$ cat src/rtl/ram_arbiter.sv
// Two-port round-robin arbiter in front of a single-port RAM.
// Ports: clk, rst_n, a_*/b_* req/gnt requesters, mem_* RAM side.
module ram_arbiter #(
  parameter int ADDR_W    = 10,
  parameter int DATA_W    = 16,
  parameter int MAX_BURST = 4
) (
  input  logic              clk,
  input  logic              rst_n,
  input  logic              a_req,
  input  logic              a_we,
  input  logic [ADDR_W-1:0] a_addr,
  input  logic [DATA_W-1:0] a_din,
  output logic              a_gnt,
  output logic              a_rvalid,
  output logic [DATA_W-1:0] a_rdata,
  input  logic              b_req,
  input  logic              b_we,
  input  logic [ADDR_W-1:0] b_addr,
  input  logic [DATA_W-1:0] b_din,
  output logic              b_gnt,
  output logic              b_rvalid,
  output logic [DATA_W-1:0] b_rdata,
  output logic              mem_we,
  output logic [ADDR_W-1:0] mem_addr,
  output logic [DATA_W-1:0] mem_din,
  input  logic [DATA_W-1:0] mem_dout
);

  localparam int CW = $clog2(MAX_BURST + 1);
  localparam logic [CW-1:0] CMAX = CW'(MAX_BURST);
  localparam logic [CW-1:0] ONE  = CW'(1);

  typedef enum logic [1:0] {
    IDLE,
    OWN_A,
    OWN_B
  } state_t;

  state_t        state;
  state_t        state_nx;
  logic [CW-1:0] cnt;
  logic [CW-1:0] cnt_nx;
  logic [CW-1:0] cnt_inc;
  logic          last_b;
  logic          ga;
  logic          gb;
  logic          iss_v;
  logic          iss_b;
  logic          a_rv;
  logic          b_rv;

  assign cnt_inc = (cnt == CMAX) ? cnt : cnt + ONE;

  always_comb begin
    ga       = 1'b0;
    gb       = 1'b0;
    state_nx = state;
    cnt_nx   = cnt;
    unique case (state)
      OWN_A: begin
        if (a_req && (!b_req || cnt < CMAX)) begin
          ga     = 1'b1;
          cnt_nx = cnt_inc;
        end else if (b_req) begin
          gb       = 1'b1;
          state_nx = OWN_B;
          cnt_nx   = ONE;
        end else begin
          state_nx = IDLE;
          cnt_nx   = '0;
        end
      end
      OWN_B: begin
        if (b_req && (!a_req || cnt < CMAX)) begin
          gb     = 1'b1;
          cnt_nx = cnt_inc;
        end else if (a_req) begin
          ga       = 1'b1;
          state_nx = OWN_A;
          cnt_nx   = ONE;
        end else begin
          state_nx = IDLE;
          cnt_nx   = '0;
        end
      end
      default: begin
        // Tie goes to the port that did not win last.
        if (a_req && (!b_req || last_b)) begin
          ga       = 1'b1;
          state_nx = OWN_A;
          cnt_nx   = ONE;
        end else if (b_req) begin
          gb       = 1'b1;
          state_nx = OWN_B;
          cnt_nx   = ONE;
        end else begin
          state_nx = IDLE;
          cnt_nx   = '0;
        end
      end
    endcase
  end

  assign a_gnt = ga;
  assign b_gnt = gb;

  always_ff @(posedge clk or negedge rst_n) begin
    if (!rst_n) begin
      state    <= IDLE;
      cnt      <= '0;
      last_b   <= 1'b1;
      mem_we   <= 1'b0;
      mem_addr <= '0;
      mem_din  <= '0;
      iss_v    <= 1'b0;
      iss_b    <= 1'b0;
      a_rv     <= 1'b0;
      b_rv     <= 1'b0;
    end else begin
      state  <= state_nx;
      cnt    <= cnt_nx;
      mem_we <= (ga & a_we) | (gb & b_we);
      if (ga | gb) begin
        last_b <= gb;
      end
      if (ga) begin
        mem_addr <= a_addr;
        mem_din  <= a_din;
      end else if (gb) begin
        mem_addr <= b_addr;
        mem_din  <= b_din;
      end
      // Owner tag follows the access into the RAM read stage.
      iss_v <= ga | gb;
      iss_b <= gb;
      a_rv  <= iss_v & ~iss_b;
      b_rv  <= iss_v & iss_b;
    end
  end

  assign a_rvalid = a_rv;
  assign b_rvalid = b_rv;
  assign a_rdata  = mem_dout;
  assign b_rdata  = mem_dout;

endmodule
$ cat config.mk
export PLATFORM = ihp-sg13g2
export DESIGN_NAME = ram_arbiter
export DESIGN_NICKNAME = d
export VERILOG_FILES = /design/src/rtl/ram_arbiter.sv
export SDC_FILE = /design/constraint.sdc
export NUM_CORES = 1
export LEC_CHECK = 0
export ABC_AREA = 1
export ABC_CLOCK_PERIOD_IN_PS = 1100
export BUFFER_PORTS_ARGS = -buffer_cell sg13g2_buf_2
export CAP_MARGIN = 0
export CORE_MARGIN = 20
export CORE_UTILIZATION = 46
export CTS_CLUSTER_DIAMETER = 200
export CTS_CLUSTER_SIZE = 6
export DETAILED_ROUTE_END_ITERATION = 7
export PLACE_DENSITY = 0.81
export RECOVER_POWER = 50
export SYNTH_ARGS = -nofsm -noshare
export SYNTH_HDL_FRONTEND = slang
export SYNTH_SLANG_ARGS = --single-unit
$ cat constraint.sdc
create_clock -name clk -period 1.1 [get_ports clk]
set_input_delay 0.11 -clock clk [delete_from_list [all_inputs] [get_ports clk]]
set_output_delay 0.11 -clock clk [all_outputs]
set_load 0.02 [all_outputs]
$ cat ihp-sg13g2_excerpts/config.mk
# Excerpt of ihp-sg13g2/config.mk
# The design's config.mk overrides what is set with ?=.
export DONT_USE_CELLS += \
sg13g2_lgcp_1 \
sg13g2_sighold \
sg13g2_slgcp_1 \
sg13g2_dfrbp_2
export IO_PLACER_V ?= Metal2
export IO_PLACER_H ?= Metal3
export CORE_MARGIN ?= 17.5
export PLACE_DENSITY ?= 0.65
export MIN_ROUTING_LAYER    ?= Metal2
export MAX_ROUTING_LAYER    ?= Metal5
$ cat ihp-sg13g2_excerpts/tech.lef
# Excerpt of ihp-sg13g2/lef/sg13g2_tech.lef
LAYER Metal2
  TYPE ROUTING ;
  DIRECTION VERTICAL ;
  PITCH 0.48 ;
  WIDTH 0.20 ;
END Metal2
LAYER Metal3
  TYPE ROUTING ;
  DIRECTION HORIZONTAL ;
  PITCH 0.42 ;
  WIDTH 0.20 ;
END Metal3
LAYER Metal4
  TYPE ROUTING ;
  DIRECTION VERTICAL ;
  PITCH 0.48 ;
  WIDTH 0.20 ;
END Metal4
LAYER Metal5
  TYPE ROUTING ;
  DIRECTION HORIZONTAL ;
  PITCH 0.42 ;
  WIDTH 0.20 ;
END Metal5
# Excerpt of ihp-sg13g2/lef/sg13g2_stdcell.lef
SITE CoreSite
  CLASS CORE ;
  SIZE 0.48 BY 3.78 ;
END CoreSite
$ cat ihp-sg13g2_excerpts/setRC.tcl
# Excerpt of ihp-sg13g2/setRC.tcl
# Resistance in kohm and capacitance in pF, per um of wire. Final timing uses extracted values instead.
set_layer_rc -layer Metal2 -resistance 2.53519E-03 -capacitance 1.69121E-04
set_layer_rc -layer Metal3 -resistance 1.54329E-03 -capacitance 1.82832E-04
set_layer_rc -layer Metal4 -resistance 6.31424E-04 -capacitance 1.66454E-04
set_layer_rc -layer Metal5 -resistance 6.84051E-04 -capacitance 8.57431E-05
set_wire_rc -signal -resistance 2.07259E-03 -capacitance 1.73072E-04
set_wire_rc -clock -resistance 2.48603E-03 -capacitance 1.44812E-04
$ cat ihp-sg13g2_excerpts/cells.lib
/* Parts of the Liberty data used for synthesis and timing (excerpt, values as in the source). It
   holds, for a selection of cell families, the type with the most total area after synthesis of run
   1. Some cells of the worst setup path after layout of run 1 are included. Some of that path's
   arcs have their delay table, in full. Everything else is left out. */
/* ihp-sg13g2/lib/sg13g2_stdcell_typ_1p20V_25C.lib */
library (sg13g2_stdcell_typ_1p20V_25C) {
  delay_model : table_lookup;
  capacitive_load_unit (1,pf);
  leakage_power_unit : "1pW";
  time_unit : "1ns";
  voltage_unit : "1V";
  nom_temperature : 25;
  nom_voltage : 1.2;
  operating_conditions (sg13g2_stdcell_typ_1p20V_25C) {
    process : 1;
    temperature : 25;
    voltage : 1.2;
  }
  lu_table_template (TIMING_DELAY_7x7ds1) {
    variable_1 : input_net_transition;
    variable_2 : total_output_net_capacitance;
  }
  cell (sg13g2_buf_16) {
    area : 45.36;
    pin (X) {
      direction : "output";
      function : "A";
      timing () {
        related_pin : "A";
        timing_sense : positive_unate;
        timing_type : combinational;
        cell_rise (TIMING_DELAY_7x7ds1) {
          index_1 ("0.0186, 0.0966, 0.174, 0.3294, 0.6408, 1.263, 2.5074");
          index_2 ("0.001, 0.3744, 0.624, 1.0368, 1.728, 2.88, 4.8");
          values ( \
            "0.0559696, 0.129942, 0.174003, 0.246122, 0.366899, 0.567565, 0.901839", \
            "0.09361, 0.168776, 0.212744, 0.284899, 0.405533, 0.606663, 0.940961", \
            "0.118026, 0.195208, 0.238981, 0.311206, 0.431669, 0.632459, 0.966917", \
            "0.153532, 0.234971, 0.278392, 0.350112, 0.470125, 0.670778, 1.00496", \
            "0.20233, 0.294003, 0.336776, 0.408536, 0.527923, 0.72739, 1.06152", \
            "0.267844, 0.375442, 0.419163, 0.490642, 0.60992, 0.808407, 1.14129", \
            "0.357741, 0.487835, 0.534002, 0.609052, 0.728364, 0.926306, 1.25873" \
          );
        }
      }
    }
    pin (A) {
      direction : "input";
      capacitance : 0.0170499;
    }
  }
  cell (sg13g2_dfrbpq_1) {
    area : 48.9888;
    cell_leakage_power : 510.516;
    pin (Q) {
      direction : "output";
      function : "IQ";
    }
    pin (CLK) {
      direction : "input";
      capacitance : 0.00276968;
    }
    pin (D) {
      direction : "input";
      capacitance : 0.00141962;
    }
    pin (RESET_B) {
      direction : "input";
      capacitance : 0.00508666;
    }
    ff (IQ,IQN) {
      clear : "RESET_B'";
      clocked_on : "CLK";
      next_state : "D";
    }
  }
  cell (sg13g2_inv_1) {
    area : 5.4432;
    cell_leakage_power : 63.0032;
    pin (Y) {
      direction : "output";
      function : "!(A)";
    }
    pin (A) {
      direction : "input";
      capacitance : 0.00286745;
    }
  }
  cell (sg13g2_nand2_1) {
    area : 7.2576;
    cell_leakage_power : 81.2456;
    pin (Y) {
      direction : "output";
      function : "!(A*B)";
    }
    pin (A) {
      direction : "input";
      capacitance : 0.00288593;
    }
    pin (B) {
      direction : "input";
      capacitance : 0.00297812;
    }
  }
  cell (sg13g2_nand2b_1) {
    area : 9.072;
    pin (Y) {
      direction : "output";
      function : "!(!A_N*B)";
      timing () {
        related_pin : "B";
        timing_sense : negative_unate;
        timing_type : combinational;
        cell_fall (TIMING_DELAY_7x7ds1) {
          index_1 ("0.0186, 0.0966, 0.174, 0.3294, 0.6408, 1.263, 2.5074");
          index_2 ("0.001, 0.0234, 0.039, 0.0648, 0.108, 0.18, 0.3");
          values ( \
            "0.0378554, 0.132506, 0.196462, 0.302053, 0.478916, 0.773413, 1.26427", \
            "0.0611691, 0.167966, 0.232847, 0.338875, 0.515902, 0.81089, 1.30158", \
            "0.0754259, 0.198831, 0.266945, 0.37446, 0.551809, 0.846785, 1.33795", \
            "0.0940075, 0.24977, 0.326231, 0.441276, 0.622631, 0.918241, 1.40941", \
            "0.118875, 0.329258, 0.423382, 0.556032, 0.754215, 1.0608, 1.55492", \
            "0.15409, 0.447406, 0.570418, 0.737968, 0.97323, 1.31611, 1.83709", \
            "0.205912, 0.609021, 0.783527, 1.00924, 1.31097, 1.72908, 2.32408" \
          );
        }
      }
    }
    pin (A_N) {
      direction : "input";
      capacitance : 0.00224218;
    }
    pin (B) {
      direction : "input";
      capacitance : 0.00302537;
    }
  }
  cell (sg13g2_nor2_2) {
    area : 10.8864;
    pin (Y) {
      direction : "output";
      function : "!(A+B)";
      timing () {
        related_pin : "B";
        timing_sense : negative_unate;
        timing_type : combinational;
        cell_fall (TIMING_DELAY_7x7ds1) {
          index_1 ("0.0186, 0.0966, 0.174, 0.3294, 0.6408, 1.263, 2.5074");
          index_2 ("0.001, 0.0234, 0.039, 0.0648, 0.108, 0.18, 0.3");
          values ( \
            "0.0197571, 0.0476104, 0.0650549, 0.0937577, 0.141823, 0.221673, 0.354802", \
            "0.0386333, 0.0870498, 0.10944, 0.141944, 0.191559, 0.271936, 0.405015", \
            "0.0485818, 0.112864, 0.141504, 0.180362, 0.23623, 0.320312, 0.454285", \
            "0.060578, 0.150354, 0.188545, 0.239802, 0.308881, 0.40617, 0.549165", \
            "0.0757694, 0.202549, 0.257308, 0.327136, 0.420615, 0.5438, 0.714947", \
            "0.0931214, 0.270547, 0.349765, 0.451501, 0.580804, 0.751288, 0.973879", \
            "0.108972, 0.352664, 0.46555, 0.612956, 0.803258, 1.04346, 1.35258" \
          );
        }
      }
    }
    pin (A) {
      direction : "input";
      capacitance : 0.00580332;
    }
    pin (B) {
      direction : "input";
      capacitance : 0.00560432;
    }
  }
}
# Cells and area after synthesis of run 1, for the excerpt's cell types
[synth_cell_usage]
columns = ["lib_cell", "count", "area_um2"]
rows = [
  ["dfrbpq_1", 37, 1812.6],
  ["nand2_1", 88, 638.7],
  ["inv_1", 64, 348.4],
  ["nand2b_1", 2, 18.1],
  ["nor2_2", 1, 10.9],
  ["other types (15)", 119, 1039.7],
  ["total", 311, 3868.3],
]

# Slew, load and delay along the final worst setup path of run 1
# Extracted parasitics: loads include the wires, and delays are computed at the effective capacitance, not at the whole load.
[layout_path_start]
path_type = "flip-flop to output port"
launch_clock_arrival_ns = 0.2237
[layout_arcs]
columns = ["lib_cell", "pins", "edge_in_out", "input_wire_delay_ns", "input_transition_ns", "fanout", "load_cap_pF", "arc_delay_ns"]
rows = [
  ["dfrbpq_2", "CLK to Q", "rise to rise", 0.0000, 0.0399, 3, 0.0203, 0.2078],
  ["buf_1", "A to X", "rise to rise", 0.0003, 0.0534, 1, 0.0053, 0.0771],
  ["nand2b_1", "B to Y", "rise to fall", 0.0000, 0.0319, 2, 0.0153, 0.1036],
  ["nor2_2", "B to Y", "fall to rise", 0.0001, 0.0992, 2, 0.0110, 0.0885],
  ["nor2_2", "B to Y", "rise to fall", 0.0001, 0.0727, 2, 0.0107, 0.0510],
  ["nand2_2", "A to Y", "fall to rise", 0.0001, 0.0368, 2, 0.0129, 0.0434],
  ["buf_8", "A to X", "rise to rise", 0.0001, 0.0464, 5, 0.0362, 0.0831],
  ["buf_16", "A to X", "rise to rise", 0.0006, 0.0315, 3, 0.0306, 0.0680],
  ["buf_16", "A to X", "rise to rise", 0.0004, 0.0219, 1, 0.0237, 0.0620],
]
[layout_path_end]
arrival_ns = 1.0102
t_required_ns = 0.9900
setup_slack_ns = -0.0202

==> results.sh, run 1 <==
export IMPL_cp_start_kind="flop"
export IMPL_globalRoute_totalOverflow=0
export IMPL_cap_viol_max_count=0
export IMPL_initial_core_util_pct=48.8
export IMPL_cts_max_path_buffers=2
export IMPL_ff_latch_area_mm2=0.00182
export IMPL_drv_slew=0
export IMPL_worst_pin_slew_ns=0.258
export IMPL_dieHeight_um=132
export IMPL_finalWirelength_mm=9.38
export IMPL_fin_crit_sh_pct=102
export IMPL_layout_drive_gt1_share_pct=31.0
export IMPL_die_w_um=132
export IMPL_final_util_pct=62.5
export IMPL_netlist_instances=311
export IMPL_area_growth_pct=28.1
export IMPL_min_period_ns=1.12
export IMPL_cp_arrival_ns=1.01
export IMPL_fmax_mhz=893
export IMPL_initialDrtViolationCount=115
export IMPL_synth_area_leader_cell="dfrbpq_1"
export IMPL_crit_required_ns=0.99
export IMPL_cp_slowest_stage_delay_ns=0.21
export IMPL_status="finished with violations"
export IMPL_setup_slack_ns=-0.0202
export IMPL_crit_type="flop to output port"
export IMPL_drv_fanout=0
export IMPL_grt_max_degree=9
export IMPL_drt_pass1_iter_count=4
export IMPL_crit_buf_inv=4
export IMPL_synth_area_mm2=0.00387
export IMPL_ys_warn_count=1
export IMPL_clk_pin_slew_worst_paths_ns=0.04
export IMPL_tns_ns=-0.0381
export IMPL_diodes=0
export IMPL_power_density_mw_per_mm2=1150
export IMPL_synth_top_area_share_pct=46.9
export IMPL_multi_input_area_mm2=0.00139
export IMPL_die_area_mm2=0.0173
export IMPL_slowest_stage="dfrbpq_2"
export IMPL_slew_headroom_pct=89.7
export IMPL_synth_nets=385
export IMPL_gp_congestion=0.556
export IMPL_grtUsageTotal_pct=7.09
export IMPL_root_buffer="buf_4"
export IMPL_rows=23
export IMPL_seq_area_frac_synth_pct=46.9
export IMPL_grt_antenna_before_repair=0
export IMPL_viasPerCell=5.19
export IMPL_route_vias_total=2112
export IMPL_wl_per_cell_um=23.0
export IMPL_grt_setup_unrepaired="true"
export IMPL_skew_ns=0.00641
export IMPL_end_kind="output port"
export IMPL_hold_viol=0
export IMPL_crit_chain="buf_1, nand2b_1, nor2_2, nor2_2, nand2_2, buf_8, buf_16, buf_16"
export IMPL_ant_nets=0
export IMPL_synthTopCellsByCount="nand2_1 (88), inv_1 (64), nand3_1 (55), buf_1 (38), dfrbpq_1 (37)"
export IMPL_ir_worst_vdd_uv=25500
export IMPL_ys_ff_latch=37
export IMPL_synth_flop_cell="dfrbpq_1"
export IMPL_cts_buffers=9
export IMPL_critPathMaxFanout=5
export IMPL_grt_pass1_wl_mm=13.6
export IMPL_cts_htree_levels=3
export IMPL_ys_types=20
export IMPL_p_leak_nw=217
export IMPL_drc=0
export IMPL_violations="negative setup slack"
export IMPL_floorplan_io_pins=137
export IMPL_grt_pass1_vias=2126
export IMPL_place_hpwl_mm=7.15
export IMPL_io_buffers=88
export IMPL_finalSetupViolCount=4
export IMPL_taps=0
export IMPL_hp_class="input port to flop"
export IMPL_fillers=439
export IMPL_cp_top_family="buffers and inverters"
export IMPL_nets=480
export IMPL_syn_avg_cell_area_um2=12.4
export IMPL_ys_top_cells_by_area="dfrbpq_1 (47%), nand2_1 (17%), nand3_1 (13%)"
export IMPL_yosysMostFrequentCell="nand2_1"
export IMPL_cts_sinks=37
export IMPL_cts_tree="done"
export IMPL_core_area_mm2=0.00793
export IMPL_clk_latency_ns=0.23
-- sequential cells by signal, summed over array words and instances (netlist names) --
register / flops
mem_we: 1
last_b: 1
iss_v: 1
iss_b: 1
cnt: 3
state: 2
a_rvalid: 1
mem_din: 16
b_rvalid: 1
mem_addr: 10
-- worst reg2reg max path: cells and delay by family (launching register included) --
family,cells,stage delay (ns)
DFF,1,0.21
buffers and inverters,4,0.37
and+or+nand+nor,7,0.42
-- per-layer routing --
| layer | routed length (um) | track usage, % |
|---|---|---|
| Metal5 | 0 | 0 |
| Metal2 | 5270 | 18.7 |
| Metal3 | 3830 | 10.4 |
| Metal4 | 280 | 0.297 |
-- power by group --
group | switching [mW] | internal (mW)
registers | 0.203 | 2.58
logic | 1.24 | 1.07
clock network | 0.319 | 0.308
-- layout make-up --
cell class	count	area share, %
inverter	64	7.14
timing repair buffer	128	25.2
clock buffer	9	2.64
multi-input combinational	166	28.0
sequential	37	36.7
clock inverter	3	0.330
-- worst paths after layout --
kind / startpoint / to / slack (ns) / cells past startpoint
max in group asynchronous: rst_n / mem_din[8] / 0.41 / 3
setup / recovery: state[0] / a_gnt / -0.02 / 8
setup reg to reg: state[0] / mem_addr[6] / -0.01 / 11
hold / removal: a_we / mem_we / 0.08 / 3
hold reg to reg: iss_b / a_rvalid / 0.26 / 1
min in group asynchronous: rst_n / mem_addr[1] / 0.17 / 1
-- cell usage in the layout, fill, tap and decap left out --
cell type	netlist	final
a21o_1	1	1
a21oi_1	4	3
a21oi_2	1	2
buf_1	38	27
buf_16	0	2
buf_2	4	94
buf_4	1	10
buf_8	1	4
dfrbpq_1	37	34
dfrbpq_2	0	3
inv_1	64	64
inv_2	0	3
nand2_1	88	86
nand2_2	1	3
nand2b_1	2	2
nand3_1	55	55
nor2_1	7	4
nor2_2	1	4
nor2b_1	1	1
nor3_1	2	1
nor3_2	0	1
o21ai_1	1	1
xnor2_1	1	1
xor2_1	1	1
-- through the flow --
stage | cell area, um2 | worst slack (ns) | cells | power, mW | hold WS, ns
2_1_floorplan | 3870 | 0.101 | 311 | 3.95 | 0.207
3_3_place_gp | 4580 | 0.0660 | 386 | 4.66 | 0.220
3_5_place_dp | 4580 | 0.0358 | 386 | 4.72 | 0.220
4_1_cts | 4810 | -0.00230 | 401 | 5.47 | 0.0371
5_1_grt | 4960 | -0.0881 | 407 | 6.02 | 0.0748
6_report | 4960 | -0.0202 | 407 | 5.72 | 0.0802
-- repair_timing --
action / CTS / global route
gates resized for setup: 12 / 15
pin swaps: 3 / 5
endpoints found under the setup margin: 2 / 18
hold buffers: 0 / 0
setup buffers: 3 / 7
-- cells by family after synthesis --
logic type | share of synthesized area, %
buf+inv | 18.1
flops | 46.9
compound gates | 1.88
xor+xnor | 0.750
simple gates | 32.5
No activity file was read; power rests on OpenSTA's default activity.
==> run 2: changes to the inputs <==
- PLACE_DENSITY: 0.81 -> 0.82
==> run 2 against run 1 <==
The flow still finishes with violations (negative setup slack). Design area down 1.1%. Worst hold slack worse by 0.0050 ns. Count of clock-buffer cells in the layout is the same. Combinational power about the same. Final cell count decreased by 0.25%. Sequential cell count unchanged. Register-to-register slack got worse by 0.04 ns.
==> results.sh, run 2 (synthesis gave the netlist of run 1 again) <==
export IMPL_layout_drive_gt1_share_pct=31.3
export IMPL_cts_htree_levels=3
export IMPL_cts_sinks=37
export IMPL_wl_per_cell_um=22.5
export IMPL_crit_required_ns=1.20
export IMPL_nets=479
export IMPL_area_growth_pct=26.7
export IMPL_dieHeight_um=132
export IMPL_slew_headroom_pct=90.7
export IMPL_gp_congestion=0.552
export IMPL_end_kind="flop"
export IMPL_largest_register_ffs=16
export IMPL_finalWirelength_mm=9.14
export IMPL_final_cells=406
export IMPL_taps=0
export IMPL_globalRoute_totalOverflow=0
export IMPL_route_vias_total=2077
export IMPL_fmax_mhz=871
export IMPL_place_hpwl_mm=6.98
export IMPL_cts_max_path_buffers=2
export IMPL_cap_viol_max_count=0
export IMPL_hp_class="input port to flop"
export IMPL_initial_core_util_pct=48.8
export IMPL_worst_pin_slew_ns=0.234
export IMPL_fin_crit_sh_pct=104
export IMPL_crit_type="flop to flop"
export IMPL_final_cell_mix="buf_2 (96), nand2_1 (84), inv_1 (66)"
export IMPL_drv_slew=0
export IMPL_die_area_mm2=0.0173
export IMPL_finalSetupViolCount=5
export IMPL_cp_arrival_ns=1.25
export IMPL_drv_fanout=0
export IMPL_viasPerCell=5.12
export IMPL_io_buffers=88
export IMPL_clk_pin_slew_worst_paths_ns=0.04
export IMPL_grt_antenna_before_repair=0
export IMPL_whs_ns=0.0751
export IMPL_hold_viol=0
export IMPL_core_area_mm2=0.00793
export IMPL_diodes=0
export IMPL_drc=0
export IMPL_clk_latency_ns=0.22
export IMPL_ir_worst_vdd_uv=8140
export IMPL_hold_buffers=0
export IMPL_grt_max_degree=9
export IMPL_status="finished with violations"
export IMPL_cts_buffers=9
export IMPL_cp_start_kind="flop"
export IMPL_grt_setup_unrepaired="true"
export IMPL_p_leak_nw=222
export IMPL_die_w_um=132
export IMPL_top_register="mem_din"
export IMPL_ant_nets=0
export IMPL_critPathMaxFanout=6
export IMPL_top_regs="mem_din (16), mem_addr (10), cnt (3)"
export IMPL_wl_metal2_mm=4.96
export IMPL_initialDrtViolationCount=114
export IMPL_grt_pass1_vias=2085
export IMPL_violations="negative setup slack"
export IMPL_skew_ns=0.00435
export IMPL_min_period_ns=1.15
export IMPL_wl_metal4_um=401
export IMPL_setup_slack_ns=-0.0479
export IMPL_root_buffer="buf_4"
export IMPL_metal3_length_mm=3.76
export IMPL_grtUsageTotal_pct=7.00
export IMPL_grt_pass1_wl_mm=13.4
export IMPL_drt_pass1_iter_count=4
export IMPL_cts_tree="done"
export IMPL_final_common_cell="buf_2"
export IMPL_rows=23
export IMPL_floorplan_io_pins=137
export IMPL_power_density_mw_per_mm2=1160
export IMPL_dpl_cell_count=384
[run 2: critical path, cell delays in order, from the launching register on]
cell and delay (ns):
dfrbpq_2 0.23, nand2_1 0.08, nand2_1 0.06, nor2_2 0.05, nor2_2 0.08, nand2_2 0.11
buf_8 0.11, buf_8 0.07, buf_8 0.07, nand2_2 0.03, nand3_1 0.08, nand2_1 0.06
[run 2: final timing paths]
kind                       startpoint          end  slack [ns]  cells after the start
hold reg to reg                 iss_b     a_rvalid        0.25                      1
setup reg to reg               cnt[2]  mem_addr[1]       -0.05                     11
min in group asynchronous       rst_n       last_b        0.20                      1
max in group asynchronous       rst_n   mem_din[4]        0.53                      3
hold / removal                   b_we       mem_we        0.08                      3
setup / recovery               cnt[2]  mem_addr[1]       -0.05                     11
[run 2: report_power, final]
part / internal [mW] / total, mW / switching, mW
logic: 1.02 / 2.28 / 1.25
registers: 2.58 / 2.78 / 0.196
clock network: 0.307 / 0.610 / 0.302
[run 2: layout make-up]
class	instances	area (um2)
inverter	64	350
sequential	37	1820
clock inverter	3	16.3
multi-input combinational	166	1390
clock buffer	9	131
timing repair buffer	127	1190
fill	427	3030
[run 2: through the flow]
stage | total power [mW] | cell area (um2) | setup TNS (ns) | util, % | setup slack (ns)
4_1_cts | 5.37 | 4750 | 0 | 59.9 | 0.00346
2_1_floorplan | 3.95 | 3870 | 0 | - | 0.101
3_5_place_dp | 4.62 | 4530 | 0 | 57.1 | 0.0164
5_1_grt | 5.98 | 4900 | -1.40 | 61.8 | -0.107
3_3_place_gp | 4.57 | 4530 | 0 | 57.1 | 0.0675
6_report | 5.66 | 4900 | -0.137 | 61.8 | -0.0479
[run 2: per-layer routing]
metal | global-route usage [%] | vias up | share of wire (%)
Metal4 | 0.108 | 3 | 4.4
Metal2 | 19.0 | 895 | 54
Metal3 | 10.1 | 60 | 41
Metal5 | 0 | - | 0.22
Metal1 | - | 1119 | -
[run 2: timing repair]
| action | 4_1_cts | 5_1_grt |
|---|---|---|
| gates resized for setup | 12 | 22 |
| setup buffers | 2 | 9 |
| setup endpoints to repair | 11 | 26 |
| pin swaps | 1 | 5 |
==> run 3: changes to the inputs <==
- SETUP_SLACK_MARGIN: unset -> 0.02
==> run 3 against run 2 <==
Global-route usage is 0.070 points higher. The flow still finishes with violations (negative setup slack). Die area stayed put. Via count is 1.7% lower.
==> results.sh, run 3 (synthesis gave the netlist of run 1 again) <==
export IMPL_status="finished with violations"
export IMPL_violations="negative setup slack"
export IMPL_p_leak_nw=223
export IMPL_cts_tree="done"
export IMPL_final_cells=404
export IMPL_grt_max_degree=9
export IMPL_slew_headroom_pct=90.7
export IMPL_fillers=435
export IMPL_area_growth_pct=25.6
export IMPL_die_area_mm2=0.0173
export IMPL_grt_setup_unrepaired="true"
export IMPL_cts_htree_levels=3
export IMPL_cts_sinks=37
export IMPL_finalSetupViolCount=1
export IMPL_wl_metal2_mm=4.99
export IMPL_core_area_mm2=0.00793
export IMPL_ant_nets=0
export IMPL_viasPerCell=5.05
export IMPL_power_density_mw_per_mm2=1140
export IMPL_grtUsageTotal_pct=7.07
export IMPL_root_buffer="buf_4"
export IMPL_crit_type="flop to output port"
export IMPL_clk_pin_slew_worst_paths_ns=0.04
export IMPL_cts_max_path_buffers=2
export IMPL_diodes=0
export IMPL_startpoint="state[1]"
export IMPL_route_vias_total=2041
export IMPL_top_regs="mem_din (16), mem_addr (10), cnt (3)"
export IMPL_drv_slew=0
export IMPL_drt_pass1_iter_count=4
export IMPL_dp_slack_ns=0.0164
export IMPL_min_period_ns=1.10
export IMPL_clk_latency_ns=0.23
export IMPL_drv_fanout=0
export IMPL_grt_pass1_vias=2100
export IMPL_cap_viol_max_count=0
export IMPL_die_w_um=132
export IMPL_nets=477
export IMPL_top_register="mem_din"
export IMPL_globalRoute_totalOverflow=0
export IMPL_cts_buffers=9
export IMPL_skew_ns=0.00387
export IMPL_critPathMaxFanout=4
export IMPL_metal3_length_mm=3.66
export IMPL_grt_antenna_before_repair=0
export IMPL_finalWirelength_mm=8.88
export IMPL_crit_required_ns=0.99
export IMPL_rr_startpoint="state[0]"
export IMPL_place_hpwl_mm=6.98
export IMPL_setup_slack_ns=-0.000155
export IMPL_hold_viol=0
export IMPL_ir_worst_vdd_uv=10800
export IMPL_largest_register_ffs=16
export IMPL_wl_per_cell_um=22.0
export IMPL_final_common_cell="buf_2"
export IMPL_hold_start="a_we"
export IMPL_layout_drive_gt1_share_pct=30.7
export IMPL_floorplan_io_pins=137
export IMPL_wl_metal4_um=222
export IMPL_gp_congestion=0.552
export IMPL_hp_class="input port to flop"
export IMPL_cp_arrival_ns=0.99
export IMPL_io_buffers=88
export IMPL_worst_pin_slew_ns=0.234
export IMPL_dieHeight_um=132
export IMPL_final_cell_mix="buf_2 (94), nand2_1 (86), inv_1 (66)"
export IMPL_grt_pass1_wl_mm=13.6
export IMPL_initialDrtViolationCount=89
export IMPL_dpl_cell_count=384
export IMPL_cp_start_kind="flop"
export IMPL_rows=23
export IMPL_routed_top_layer="Metal4"
export IMPL_taps=0
export IMPL_fin_crit_sh_pct=100
export IMPL_end_kind="output port"
export IMPL_fmax_mhz=909
export IMPL_drc=0
export IMPL_initial_core_util_pct=48.8
==> run 3: final timing paths <==
kind	cells past startpoint	slack (ns)	end
max	7	-0.0002	b_gnt
min	3	0.05	mem_we
max reg2reg	10	0.08	mem_addr[8]
min reg2reg	1	0.25	a_rvalid
max in group asynchronous	3	0.42	a_rvalid
min in group asynchronous	1	0.21	last_b
==> run 3: routing by layer <==
metal   GRT usage [%]  vias up
Metal3           10.0       41
Metal4          0.243        0
Metal2           19.2      880
Metal5              0        -
Metal1              -     1120
==> run 3: final cells by class <==
| type | count | area [um2] | area share [%] |
|---|---|---|---|
| sequential | 37 | 1820 | 37.4 |
| multi-input combinational | 166 | 1380 | 28.4 |
| timing repair buffer | 125 | 1160 | 23.9 |
| inverter | 64 | 350 | 7.21 |
| clock buffer | 9 | 131 | 2.69 |
| clock inverter | 3 | 16.3 | 0.336 |
==> run 3: worst max-delay path: stages (launching register included) <==
cell and delay [ns]:
dfrbpq_2 0.20, nand2b_1 0.12, nor3_1 0.14, inv_1 0.07, nand2_1 0.05, nor2_2 0.06
inv_2 0.05, buf_8 0.08
==> run 3: stage by stage <==
step                instance area [um2]  total power, mW  util [%]  hold WS [ns]  setup TNS, ns
detailed placement                 4530             4.62      57.1         0.220              0
global route                       4860             5.87      61.3        0.0429         -0.298
finish                             4860             5.55      61.3        0.0534      -0.000155
CTS                                4750             5.36      60.0        0.0442              0
global placement                   4530             4.57      57.1         0.220              0
floorplan                          3870             3.95         -         0.207              0
==> run 3: report_power, final <==
group | switching [mW] | internal (mW)
Combinational | 1.21 | 0.953
Clock | 0.305 | 0.307
Sequential | 0.189 | 2.58
==> run 3: what timing repair did <==
action,CTS,global route
pin swaps,2,1
setup buffers,5,3
gates resized for setup,11,21
hold endpoints to repair,0,0
hold buffers,0,0
setup endpoints to repair,11,28
